<file path="src/rtl/mem_access_pkg.sv">
// rtl/mem_access_pkg.sv - shared types and constants for the MEM stage access controller
package mem_access_pkg;

   typedef enum logic {
      IDLE = 1'b0,
      BUSY = 1'b1
   } state_t;

   localparam int TIMEOUT_CYC_DEF = 256;

   // Word accesses only: either low address bit set is a misaligned op.
   function automatic logic isAligned(input logic [1:0] addrLow);
      return addrLow == 2'b00;
   endfunction

endpackage

</file>
<file path="src/rtl/mem_access_wb_reg.sv">
// rtl/mem_access_wb_reg.sv - MEM/WB pipeline register with load and bubble controls
module mem_wb_reg (
   input  logic        clk_i,
   input  logic        rst_n_i,
   input  logic        load,
   input  logic        bubble,
   input  logic        rdLoad,
   input  logic        regWrite,
   input  logic        memToReg,
   input  logic [31:0] aluResult,
   input  logic [31:0] rdData,
   input  logic [4:0]  rdAddr,
   output logic        regWriteQ,
   output logic        memToRegQ,
   output logic [31:0] aluResultQ,
   output logic [31:0] readDataQ,
   output logic [4:0]  rdAddrQ
);

   // A bubble only kills the control bits; data fields keep their last value.
   always_ff @(posedge clk_i) begin
      if (!rst_n_i) begin
         regWriteQ  <= 1'b0;
         memToRegQ  <= 1'b0;
         aluResultQ <= '0;
         readDataQ  <= '0;
         rdAddrQ    <= '0;
      end else if (bubble) begin
         regWriteQ <= 1'b0;
         memToRegQ <= 1'b0;
      end else if (load) begin
         regWriteQ  <= regWrite;
         memToRegQ  <= memToReg;
         aluResultQ <= aluResult;
         rdAddrQ    <= rdAddr;
         if (rdLoad) begin
            readDataQ <= rdData;
         end
      end
   end

endmodule

</file>
<file path="src/rtl/mem_access.sv">
// rtl/mem_access.sv - MEM stage: issues data-memory requests, stalls the pipe, feeds MEM/WB
module mem_access
   import mem_access_pkg::*;
#(
   parameter int TIMEOUT_CYC = TIMEOUT_CYC_DEF
) (
   input  logic        clk_i,
   input  logic        rst_n_i,
   input  logic [31:0] ALUResult_i,
   input  logic [31:0] RDData_i,
   input  logic [4:0]  RDaddr_i,
   input  logic        RegWrite_i,
   input  logic        MemToReg_i,
   input  logic        MemWrite_i,
   output logic        stall_o,
   output logic        mem_req_o,
   output logic        mem_we_o,
   output logic [31:0] mem_addr_o,
   output logic [31:0] mem_wdata_o,
   input  logic        mem_ack_i,
   input  logic [31:0] mem_rdata_i,
   output logic        RegWrite_o,
   output logic        MemToReg_o,
   output logic [31:0] ALUResult_o,
   output logic [31:0] ReadData_o,
   output logic [4:0]  RDaddr_o,
   output logic        err_o
);

   localparam int CW = (TIMEOUT_CYC > 1) ? $clog2(TIMEOUT_CYC) : 1;

   state_t        state;
   state_t        nextState;
   logic [CW-1:0] waitCnt;
   logic          memOp;
   logic          aligned;
   logic          timeout;
   logic          stallRaw;
   logic          issue;
   logic          done;
   logic          wbLoad;
   logic          wbBubble;
   logic          rdLoad;
   logic          errSet;

   assign memOp   = MemWrite_i | MemToReg_i;
   assign aligned = isAligned(ALUResult_i[1:0]);
   // An ack on the timeout cycle takes priority, so timeout is qualified by !ack.
   assign timeout = (waitCnt == CW'(TIMEOUT_CYC - 1)) && !mem_ack_i;

   always_ff @(posedge clk_i) begin
      if (!rst_n_i) begin
         state <= IDLE;
      end else begin
         state <= nextState;
      end
   end

   always_comb begin
      nextState = state;
      case (state)
         IDLE: if (memOp && aligned) nextState = BUSY;
         BUSY: if (mem_ack_i || timeout) nextState = IDLE;
         default: nextState = IDLE;
      endcase
   end

   always_comb begin
      stallRaw = 1'b0;
      issue    = 1'b0;
      done     = 1'b0;
      wbLoad   = 1'b0;
      wbBubble = 1'b0;
      rdLoad   = 1'b0;
      errSet   = 1'b0;
      case (state)
         IDLE: begin
            if (!memOp) begin
               wbLoad = 1'b1;
            end else if (aligned) begin
               stallRaw = 1'b1;
               issue    = 1'b1;
               wbBubble = 1'b1;
            end else begin
               wbBubble = 1'b1;
               errSet   = 1'b1;
            end
         end
         BUSY: begin
            if (mem_ack_i) begin
               done   = 1'b1;
               wbLoad = 1'b1;
               rdLoad = MemToReg_i;
            end else if (timeout) begin
               done     = 1'b1;
               wbBubble = 1'b1;
               errSet   = 1'b1;
            end else begin
               stallRaw = 1'b1;
            end
         end
         default: ;
      endcase
   end

   assign stall_o = stallRaw & rst_n_i;

   // Request fields are captured once at issue and only req drops on completion.
   always_ff @(posedge clk_i) begin
      if (!rst_n_i) begin
         mem_req_o   <= 1'b0;
         mem_we_o    <= 1'b0;
         mem_addr_o  <= '0;
         mem_wdata_o <= '0;
         err_o       <= 1'b0;
      end else begin
         err_o <= errSet;
         if (issue) begin
            mem_req_o   <= 1'b1;
            mem_we_o    <= MemWrite_i;
            mem_addr_o  <= ALUResult_i;
            mem_wdata_o <= RDData_i;
         end else if (done) begin
            mem_req_o <= 1'b0;
         end
      end
   end

   always_ff @(posedge clk_i) begin
      if (!rst_n_i) begin
         waitCnt <= '0;
      end else if (issue) begin
         waitCnt <= '0;
      end else if (state == BUSY && !done) begin
         waitCnt <= waitCnt + CW'(1);
      end
   end

   mem_wb_reg uWbReg (
      .clk_i      (clk_i),
      .rst_n_i    (rst_n_i),
      .load       (wbLoad),
      .bubble     (wbBubble),
      .rdLoad     (rdLoad),
      .regWrite   (RegWrite_i),
      .memToReg   (MemToReg_i),
      .aluResult  (ALUResult_i),
      .rdData     (mem_rdata_i),
      .rdAddr     (RDaddr_i),
      .regWriteQ  (RegWrite_o),
      .memToRegQ  (MemToReg_o),
      .aluResultQ (ALUResult_o),
      .readDataQ  (ReadData_o),
      .rdAddrQ    (RDaddr_o)
   );

endmodule
</file>
<file path="config.mk">
export PLATFORM = asap7
export DESIGN_NAME = mem_access
export DESIGN_NICKNAME = d
export VERILOG_FILES = /design/src/rtl/mem_access_pkg.sv /design/src/rtl/mem_access_wb_reg.sv /design/src/rtl/mem_access.sv
export SDC_FILE = /design/constraint.sdc
export NUM_CORES = 1
export LEC_CHECK = 0
export BUFFER_PORTS_ARGS = -buffer_cell BUFx4_ASAP7_75t_R
export CAP_MARGIN = 20
export CORE_UTILIZATION = 36
export CORNER = TC
export CTS_CLUSTER_DIAMETER = 10
export CTS_CLUSTER_SIZE = 10
export DETAILED_ROUTE_END_ITERATION = 8
export GPL_ROUTABILITY_DRIVEN = 0
export GPL_TIMING_DRIVEN = 0
export PLACE_DENSITY_LB_ADDON = 0.2
export SYNTH_ARGS = -nofsm -noshare
export SYNTH_HDL_FRONTEND = slang
export SYNTH_HIERARCHICAL = 1
export SYNTH_MINIMUM_KEEP_SIZE = 0
export SYNTH_SLANG_ARGS = --single-unit
</file>
<file path="constraint.sdc">
# times in ps, capacitances in fF
create_clock -name clk_i -period 430 [get_ports clk_i]
set_input_delay 129 -clock clk_i [delete_from_list [all_inputs] [get_ports clk_i]]
set_output_delay 129 -clock clk_i [all_outputs]
set_load 3 [all_outputs]
</file>
* Word level (Yosys, flattened, before mapping)
Index checks and enable logic that the tools add are counted.
** Cells by class
- Add/sub/neg operators :: 1
- Multipliers :: 0
- Div/mod/pow operators :: 0
- $lt $le $gt $ge :: 0
- Equal/unequal tests :: 1
- Shifts and indexed selects :: 0
- Muxes and demuxes :: 25
- Bitwise operators :: 5
- Reductions and logical operators :: 12
** Operators with widths (number)
- $mux 1 :: 20
- $pmux 1 s2 :: 5
- $add 8x1->8 const B :: 1
- $eq 8x8->1 const B :: 1
- $reduce_or 2->1 :: 2
- $logic_and 1x1->1 :: 3
- $not 1->1 :: 3
- $reduce_and 3->1 :: 1
- $logic_not 1->1 :: 2
- $logic_not 2->1 :: 1
- $reduce_and 2->1 :: 1
- $reduce_bool 2->1 :: 1
- $and 1x1->1 :: 1
- $logic_or 1x1->1 :: 1
- $or 1x1->1 :: 1
** Word-level totals
- Register bits :: 147
- Latch bits :: 0
- RAM bits :: 0
- Bits in read-only memories :: 0
- Bits of input ports :: 107
- Output and inout bits :: 139
- Word-level logic and storage cells :: 56
- Memories :: 0

* Longest topological paths before layout
Gate-level depths: netlist of the first run.
- Depth in word-level cells :: 7
- Gate-level depth with buffers :: 7
- Gate-level depth less buffers :: 6

* Hierarchy
Netlist of the first run, hierarchy kept.
** Modules (own cells, without submodules)
- mem_access :: instances 1, cells each 348, area each 45.227 sq um, sequential area each 22.162 sq um
- mem_wb_reg :: instances 1, cells each 321, area each 41.961 sq um, sequential area each 20.704 sq um

* Worst setup path after synthesis of the first run
OpenSTA, ideal clock, no wires.
- Kind :: input-to-output
- Start :: input port MemWrite_i
- End :: output port stall_o
- Arrival :: 247.9 ps
- Required time :: 301.0 ps
- Path slack :: 53.1 ps
- Cell stages on the path :: 5
- Buffers on the path :: 1
- Cell sequence :: OA21x2 NAND2x2 BUFx3 OA21x2 NOR2x1
** On the way
- Longest elaborated chain between the ends :: 4
** Ends and longest elaborated chain
- start, declared :: RTL line mem_access.sv:14 : input logic MemWrite_i,
- $or 1x1->1 :: RTL line mem_access.sv:46 : assign memOp = MemWrite_i | MemToReg_i;
- $mux 1 :: RTL line mem_access.sv:78 : if (!memOp) begin
- $pmux 1 s2 :: RTL line mem_access.sv:76 : case (state)
- $and 1x1->1 :: RTL line mem_access.sv:106 : assign stall_o = stallRaw & rst_n_i;
- end, declared :: RTL line mem_access.sv:15 : output logic stall_o,
No other way between the ends.

* Final worst setup path of the first run
- Start :: input port MemToReg_i
- End :: output port stall_o
** On the way
- Longest elaborated chain between the ends :: 4
** Ends and longest elaborated chain
- start, declared :: RTL line mem_access.sv:13 : input logic MemToReg_i,
- $or 1x1->1 :: RTL line mem_access.sv:46
- $mux 1 :: RTL line mem_access.sv:78
- $pmux 1 s2 :: RTL line mem_access.sv:76
- $and 1x1->1 :: RTL line mem_access.sv:106
No other way between the ends.

==> flow_summary.yaml, run 1 <==
timing:
  setup_viol: 0
  fin_worst_skew_ps: 9.73
  holdWs_ps: 59.2
  slew_headroom_pct: 76.5
  hold_viol: 0
  fin_crit_sh_pct: 98.4
  timing.final.crit_period_ps: 423
  fin_tns_setup_ps: 0
  clock.fmax_mhz: 2360
  grt_setup_unrepaired: "no"
  slew_violations: 0
  tightest_slew_ps: 75.3
logic_synthesis:
  syn_area_um2: 87.2
  yosysWarnings: 33
  synth_top_area_share_pct: 49.2
  ys_types: 26
  yosysSeqAreaShare_pct: 49.2
  synth-seq-cells: 147
  syn_inst: 669
  ys_top_cells_by_area: "DFFHQNx1, OA211x2, INVx1"
  synth_fp_nets: 776
  syn_avg_cell_area_um2: 0.130
  yosysTopAreaCell: "DFFHQNx1"
cts:
  cts_buffers: 17
  cts_max_path_buffers: 2
  h-tree-depth: 4
  clock_latency_ps: 88
  clkTransAtPathRegs_ps: 15
  clock-root-buffer: "BUFx4"
  cts.sinks: 147
  cts_hold_buf: 0
  cts_tree: "built"
worst_setup_path:
  cp_max_fo: 6
  worstPathArrival_ps: 294
  cp_slowest_cell: "OA21x2"
  endpoint_kind: "output port"
  critical_path_class: "primary input to output port"
  crit_family: "buffers and inverters"
  path_cells: "BUFx4 > OA21x2 > NAND2x2 > BUFx6f > OA21x2 > NOR2x1 > BUFx4"
  max_stage_delay_ps: 32
  crit_required_ps: 301
  critPathBufInv: 3
  startpoint_type: "primary input"
final_layout:
  layout_common_cells: "BUFx4, DFFHQNx1, INVx1"
  utilization_pct: 51.8
  final_common_cell: "BUFx4"
  drive_gt1_share_pct: 52.6
  nets: 1054
  stdcell_area_um2: 123
  diodes: 0
  syn2layout_area_growth_pct: 41.6
drt:
  drtAntennaViolNets: 0
  num_vias: 7086
  drt_iter0_markers: 160
  dr.pass1.iters: 4
  postRouteWirelength_um: 2390
  drt-vias-per-instance: 6.60
  drc: 0
  routedWlPerCell_um: 2.23
grt:
  track_usage_pct: 9.33
  grt_max_degree: 17
  gr-total-overflow: 0
  grt_pass1_vias: 6682
  grt_pass1_wl_um: 3580
job:
  cap_violations: 0
floorplanning:
  start_util_pct: 36.6
  row_count: 57
  die_x_um: 17.6
  die_area_um2: 308
  core_um2: 239
  die_h_um: 17.6
  io_pins: 246
power:
  p_seq_share_pct: 39.9
  swShare_pct: 23.5
  pwr-share-clk_pct: 43.4
  ir_drop_mv: 2.65
  pwr-share-comb_pct: 16.7
  p_switching_w: 0.000259
  total_power_w: 0.00110
  p_int_w: 0.000841
  power.leakage_nw: 132
  power_density_nw_per_um2: 8910
worst_hold_path:
  hp-class: "register to register"
outcome:
  outcome: "finished, final reports clean"
placed_design:
  io_buffers: 245
  placed_area_um2: 116
  dpl.hpwl_um: 1800
==> flip-flops by register name, indices dropped and copies added (netlist names), 5 cells and up <==
name / flops
mem_addr_o: 32
mem_wdata_o: 32
uWbReg/aluResultQ: 32
uWbReg/rdAddrQ: 5
uWbReg/readDataQ: 32
waitCnt: 8
==> layer usage <==
layer | vias up | GRT usage [%] | routed length, µm
M7 | - | 0 | 0
M6 | 0 | 0 | 0
M5 | 0 | 4.67 | 183
M4 | 168 | 3.93 | 211
M3 | 412 | 16.6 | 1030
M2 | 3667 | 21.0 | 969
M1 | 2839 | - | -
==> path summary, 6_finish.rpt <==
path                         startpoint                              to  slack [ps]  cells after the start
min reg2reg  mem_addr_o[1]$_SDFFE_PN0P_      mem_addr_o[1]$_SDFFE_PN0P_          59                      2
min          mem_addr_o[1]$_SDFFE_PN0P_      mem_addr_o[1]$_SDFFE_PN0P_          59                      2
max                          MemToReg_i                         stall_o           7                      7
max reg2reg     waitCnt[1]$_SDFFE_PP0P_  uWbReg/rdAddrQ[3]$_SDFFE_PN0P_          96                      8
==> metrics by stage <==
step                      std cells  setup WS (ps)
after global placement         1028          -12.0
after floorplan                 669           53.1
after CTS                      1065           1.61
final                          1073           6.97
after global routing           1073           1.92
after detailed placement       1028          -11.8
==> cells in the mapped netlist <==
cell type	instances
AND2x4	2
AND2x2	5
INVx1	142
OA21x2	5
DFFHQNx1	147
AOI21x1	1
OR3x1	42
NAND2x1	1
BUFx3	14
AND3x1	9
INVx4	1
AND3x2	1
AO211x2	1
BUFx4f	3
BUFx2	36
XOR2x2	2
OR2x2	2
BUFx6f	4
OAI21x1	3
OR4x1	36
NOR2x1	8
NOR2x2	1
INVx2	2
AO21x1	67
OA211x2	133
NAND2x2	1
==> power groups by stage <==
stage	sequential, W	combinational (W)	clock, W
global route	0.000439	0.000192	0.000496
CTS	0.000439	0.000184	0.000482
finish	0.000439	0.000183	0.000478
floorplan	0.000452	0.000106	0
detailed placement	0.000452	0.000183	0
global placement	0.000452	0.000183	0
==> area by class of cell <==
cell class | instances | area (µm²)
Buffer | 57 | 4.84
Clock buffer | 26 | 6.15
Clock inverter | 5 | 0.467
Fill cell | 1287 | 115
Inverter | 145 | 6.42
Multi-Input combinational cell | 320 | 33.2
Sequential cell | 147 | 42.9
Tap cell | 114 | 3.32
Timing Repair Buffer | 259 | 26.2
==> repair_timing <==
action                     in CTS  in global routing
pin swaps                       2                  2
setup endpoints to repair       1                  1
gates resized for setup         3                  0
setup buffers                   6                  8
==> cell families (layout without fill, tap and decap cells) <==
kind of cell	after synthesis	count (layout)	share of synthesized area (%)
flops	147	147	49.2
buf+inv	202	492	12.8
compound gates	210	210	25.9
xor+xnor	2	2	0.368
simple gates	108	108	11.7
==> worst min-delay path, cell delays in order (launching register included) <==
cell      delay (ps)
DFFHQNx1          48
INVx1             10
AND3x1            15
No activity file was read; power rests on OpenSTA's default activity.
==> run 2: changes to the inputs <==
--- a/config.mk
+++ b/config.mk
@@ -9,6 +9,7 @@
 export CAP_MARGIN = 20
 export CORE_UTILIZATION = 36
 export CORNER = TC
+export CTS_BUF_LIST = BUFx8_ASAP7_75t_R
 export CTS_CLUSTER_DIAMETER = 10
 export CTS_CLUSTER_SIZE = 10
 export DETAILED_ROUTE_END_ITERATION = 8
@@ -17,6 +18,4 @@
 export PLACE_DENSITY_LB_ADDON = 0.2
 export SYNTH_ARGS = -nofsm -noshare
 export SYNTH_HDL_FRONTEND = slang
-export SYNTH_HIERARCHICAL = 1
-export SYNTH_MINIMUM_KEEP_SIZE = 0
 export SYNTH_SLANG_ARGS = --single-unit
==> run 2 against run 1 <==
Compared with the run above: synthesized cell count down 1.2%; first-iteration DRC count down 27%; non-clock buffer count down 17; critical path type unchanged.
==> flow_summary.yaml, run 2 <==
logic_synthesis:
  synth_fp_nets: 768
  synth-seq-cells: 147
  synth.most_common_cell: "DFFHQNx1"
  syn_avg_cell_area_um2: 0.131
  yosysWarnings: 1
  synthArstFlopShare_pct: 0
  ys_types: 23
  ys_top_cells_by_count: "DFFHQNx1, INVx1, OA211x2"
  yosysSeqAreaShare_pct: 49.7
  synth_top_area_share_pct: 49.7
  syn_area_um2: 86.3
  ys_top_cells_by_area: "DFFHQNx1, OA211x2, NAND2x1"
  syn_inst: 661
  synth_ff_type: "DFFHQNx1"
  yosysTopAreaCell: "DFFHQNx1"
placed_design:
  dp_slack_ps: -23.1
  io_buffers: 245
  dpl.hpwl_um: 1680
cts:
  cts_max_path_buffers: 2
  cts_buffers: 17
  h-tree-depth: 4
  clock-root-buffer: "BUFx8"
  clock_latency_ps: 63
  cts_tree: "built"
  clkTransAtPathRegs_ps: 19
  cts_hold_buf: 0
  cts.sinks: 147
worst_setup_path:
  crit_required_ps: 301
  rrSetupSlack_ps: 138
  startpoint_type: "primary input"
  ff2ff_path_depth: 8
  worstPathArrival_ps: 287
  cp_max_fo: 6
  critical_path_class: "primary input to output port"
  r2r_end: "mem_wdata_o[8]$_SDFFE_PN0P_"
  r2r_start: "state$_SDFF_PN0_"
  endpoint_kind: "output port"
outcome:
  outcome: "finished, final reports clean"
drt:
  dr.pass1.iters: 4
  postRouteWirelength_um: 2200
  routedWlPerCell_um: 2.09
  drt-vias-per-instance: 6.27
  drtAntennaViolNets: 0
  drc: 0
  drt_iter0_markers: 117
  num_vias: 6606
final_layout:
  diodes: 0
  final_common_cell: "BUFx4"
  nFillCells: 1211
  nets: 1035
  drive_gt1_share_pct: 50.5
  layout_common_cells: "BUFx4, DFFHQNx1, INVx1"
  syn2layout_area_growth_pct: 38.7
  utilization_pct: 50.4
timing:
  fin_worst_skew_ps: 4.67
  setup_viol: 0
  holdWs_ps: 60.4
  slew_violations: 0
  slew_headroom_pct: 75.7
  tightest_slew_ps: 77.7
  hold_viol: 0
  timing.final.crit_period_ps: 416
  fin_crit_sh_pct: 96.8
  clock.fmax_mhz: 2400
  fin_tns_setup_ps: 0
  layout_setup_ws_ps: 13.9
  grt_setup_unrepaired: "no"
power:
  pwr-share-comb_pct: 18.8
  p_int_w: 0.000694
  p_seq_share_pct: 47.0
  p_switching_w: 0.000260
  swShare_pct: 27.2
  ir_drop_mv: 2.46
  pwr-share-clk_pct: 34.2
  power_density_nw_per_um2: 7970
  power.leakage_nw: 123
floorplanning:
  row_count: 57
  die_x_um: 17.5
  start_util_pct: 36.3
  io_pins: 246
  die_area_um2: 306
  die_h_um: 17.5
  core_um2: 238
grt:
  track_usage_pct: 8.65
  grt_pass1_vias: 6418
  grt_pass1_wl_um: 3300
  grt_max_degree: 19
  gr-total-overflow: 0
worst_hold_path:
  hp-class: "register to register"
  min-delay-start: "mem_addr_o[0]$_SDFFE_PN0P_"
  holdPathEnd: "mem_addr_o[0]$_SDFFE_PN0P_"
  holdPathStages: 2
job:
  cap_violations: 0
==> run 2: stage by stage <==
| step | instances | area [µm²] | power [W] |
|---|---|---|---|
| finish | 1054 | 120 | 0.000954 |
| CTS | 1052 | 120 | 0.000962 |
| global route | 1054 | 120 | 0.000981 |
| global placement | 1020 | 115 | 0.000643 |
| detailed placement | 1020 | 115 | 0.000643 |
| floorplan | 661 | 86.3 | 0.000562 |
==> run 2: area by class of cell <==
class / instances / area (µm²) / share of cell area, %
Inverter: 143 / 6.27 / 5.24
Sequential cell: 147 / 42.9 / 35.8
Timing Repair Buffer: 249 / 25.4 / 21.2
Buffer: 50 / 4.69 / 3.92
Clock inverter: 13 / 1.66 / 1.39
Clock buffer: 18 / 3.15 / 2.63
Multi-Input combinational cell: 320 / 32.4 / 27.0
Tap cell: 114 / 3.32 / 2.78
==> run 2: cells by family after synthesis <==
family	synth area share [%]
buffers and inverters	12.8
DFF	49.7
AOI/OAI and AO/OA	23.4
and+or+nand+nor	14.1
==> run 2: worst max path at each step <==
stage / from / to / slack (ps)
2_1_floorplan: MemWrite_i / stall_o / 37
3_3_place_gp: MemWrite_i / stall_o / -22
3_5_place_dp: MemWrite_i / stall_o / -23
4_1_cts: waitCnt[0]$_SDFFE_PP0P_ / stall_o / 6
5_1_grt: waitCnt[2]$_SDFFE_PP0P_ / stall_o / 0.9
6_report: MemWrite_i / stall_o / 14
==> run 2: power by group through the flow <==
stage	combinational, W	clock [W]	sequential (W)
final	0.000179	0.000326	0.000449
after global routing	0.000187	0.000344	0.000449
after CTS	0.000181	0.000332	0.000449
after detailed placement	0.000180	0	0.000463
after global placement	0.000180	0	0.000463
after floorplan	0.000101	0	0.000462
==> run 2: routing by layer <==
metal | wire, µm | share of wire (%) | GRT usage, %
M7 | 0 | 0 | 0
M5 | 145 | 6.6 | 3.96
M2 | 842 | 38 | 18.0
M6 | 0 | 0 | 0
M3 | 936 | 43 | 15.6
M4 | 273 | 12 | 5.27
==> run 2: worst max-delay path, stage by stage <==
cell,delay [ps]
BUFx4,22
OAI21x1,16
OR3x1,32
BUFx3,26
BUFx12f,21
AOI21x1,11
BUFx4,29
==> run 2: timing repair <==
item | CTS | global route
setup buffers | 2 | 2
endpoints found under the setup margin | 1 | 1
resized for setup | 0 | 1
==> run 3: changes to the inputs <==
--- a/config.mk
+++ b/config.mk
@@ -9,7 +9,7 @@
 export CAP_MARGIN = 20
 export CORE_UTILIZATION = 36
 export CORNER = TC
-export CTS_BUF_LIST = BUFx8_ASAP7_75t_R
+export CTS_BUF_LIST = BUFx4_ASAP7_75t_R BUFx8_ASAP7_75t_R
 export CTS_CLUSTER_DIAMETER = 10
 export CTS_CLUSTER_SIZE = 10
 export DETAILED_ROUTE_END_ITERATION = 8
@@ -18,4 +18,6 @@
 export PLACE_DENSITY_LB_ADDON = 0.2
 export SYNTH_ARGS = -nofsm -noshare
 export SYNTH_HDL_FRONTEND = slang
+export SYNTH_HIERARCHICAL = 1
+export SYNTH_MINIMUM_KEEP_SIZE = 0
 export SYNTH_SLANG_ARGS = --single-unit
==> run 3 against run 2 <==
Compared with the run above: core utilization is 0.44 points higher; fmax is 1.4% lower; worst setup slack worse by 5.8 ps.
==> flow_summary.yaml, run 3 (same netlist as run 1, synthesis figures left out) <==
job:
  cap_violations: 0
worst_setup_path:
  critPathBufInv: 3
  max_stage_delay_ps: 32
  crit_family: "buffers and inverters"
  endpoint_kind: "output port"
  startpoint_type: "primary input"
  path_cells: "BUFx4 > OA21x2 > NAND2x2 > BUFx6f > OA21x2 > NOR2x1 > BUFx4"
  cp_slowest_cell: "OA21x2"
  critical_path_class: "primary input to output port"
  worstPathArrival_ps: 293
  crit_required_ps: 301
  cp_max_fo: 6
final_layout:
  drive_gt1_share_pct: 52.7
  syn2layout_area_growth_pct: 39.0
  nets: 1055
  nFillCells: 1311
  stdcell_area_um2: 121
  final_common_cell: "BUFx4"
  regArea_um2: 42.9
  multi_input_area_um2: 33.2
  layout_common_cells: "BUFx4, DFFHQNx1, INVx1"
  diodes: 0
floorplanning:
  die_x_um: 17.6
  core_um2: 239
  die_area_um2: 308
  die_h_um: 17.6
  start_util_pct: 36.6
  row_count: 57
  io_pins: 246
drt:
  dr.pass1.iters: 4
  num_vias: 7080
  drt-vias-per-instance: 6.59
  drc: 0
  routedWlPerCell_um: 2.23
  wl_m3_um: 1040
  drt_iter0_markers: 165
  dr_wl_m4_um: 212
  drtAntennaViolNets: 0
  postRouteWirelength_um: 2390
  m2Wirelength_um: 969
grt:
  grt_pass1_wl_um: 3560
  grt_pass1_vias: 6680
  gr-total-overflow: 0
  grt_max_degree: 17
  track_usage_pct: 9.28
power:
  ir_drop_mv: 2.40
  power_density_nw_per_um2: 7720
  power.leakage_nw: 128
timing:
  slew_headroom_pct: 76.9
  setup_viol: 0
  fin_crit_sh_pct: 98.1
  clock.fmax_mhz: 2370
  grt_setup_unrepaired: "no"
  slew_violations: 0
  holdWs_ps: 59.1
  fin_worst_skew_ps: 8.77
  timing.final.crit_period_ps: 422
  hold_viol: 0
  tightest_slew_ps: 73.9
cts:
  cts_buffers: 17
  cts_hold_buf: 0
  cts.sinks: 147
  cts_max_path_buffers: 2
  cts_tree: "built"
  clock_latency_ps: 82
  h-tree-depth: 4
  clock-root-buffer: "BUFx4"
  clkTransAtPathRegs_ps: 17
placed_design:
  placed_area_um2: 116
  io_buffers: 245
  dpl.hpwl_um: 1800
worst_hold_path:
  hp-class: "register to register"
outcome:
  outcome: "finished, final reports clean"
[run 3: metal layers]
metal / track usage, % / share of wire, % / up-vias
M6: 0 / 0 / 0
M4: 4.04 / 8.9 / 165
M3: 16.6 / 43 / 403
M5: 4.44 / 7.4 / 0
M7: 0 / 0 / -
M1: - / - / 2841
M2: 20.9 / 40 / 3671
[run 3: layout make-up]
type,instances,area share (%)
sequential,147,35.4
clock inverter,12,0.842
clock buffer,19,2.62
inverter,145,5.29
multi-input combinational,320,27.4
timing repair buffer,260,21.7
tap,114,2.74
buffer,57,4.00
[run 3: stage by stage]
step	worst slack [ps]	util [%]	cells	total power (W)	setup TNS (ps)
2_1_floorplan	53.1	-	669	0.000558	0
3_3_place_gp	-12.0	48.4	1028	0.000635	-12.0
3_5_place_dp	-11.8	48.4	1028	0.000635	-11.8
4_1_cts	1.04	50.4	1062	0.000940	0
5_1_grt	2.16	50.8	1074	0.000961	0
6_report	8.12	50.8	1074	0.000935	0
[run 3: worst reg2reg max path: stages (launching register included)]
cell and delay, ps:
DFFHQNx2 72, OR4x1 48, NOR2x2 13, BUFx3 23, AO21x1 47, INVx2 25, AND2x4 31, BUFx2 36
OA211x2 39
[run 3: timing repair]
| item | 4_1_cts | 5_1_grt |
|---|---|---|
| setup buffers | 3 | 12 |
| pin swaps | 1 | 2 |
| endpoints found under the setup margin | 1 | 1 |
| resized for setup | 3 | 1 |
[run 3: path summary, 6_finish.rpt]
kind | endpoint | depth (start not counted) | start | slack (ps)
worst max-delay path | stall_o | 7 | MemToReg_i | 8
worst min-delay path | mem_addr_o[1]$_SDFFE_PN0P_ | 2 | mem_addr_o[1]$_SDFFE_PN0P_ | 59
worst min register to register | mem_addr_o[1]$_SDFFE_PN0P_ | 2 | mem_addr_o[1]$_SDFFE_PN0P_ | 59
worst max register to register | uWbReg/rdAddrQ[3]$_SDFFE_PN0P_ | 8 | waitCnt[4]$_SDFFE_PP0P_ | 91
[run 3: where the power goes]
| part | switching [W] | total (W) | internal (W) |
|---|---|---|---|
| clock | 0.000160 | 0.000314 | 0.000154 |
| sequential | 0.00000541 | 0.000438 | 0.000432 |
| combinational | 0.0000854 | 0.000183 | 0.0000979 |
| total | 0.000251 | 0.000935 | 0.000684 |
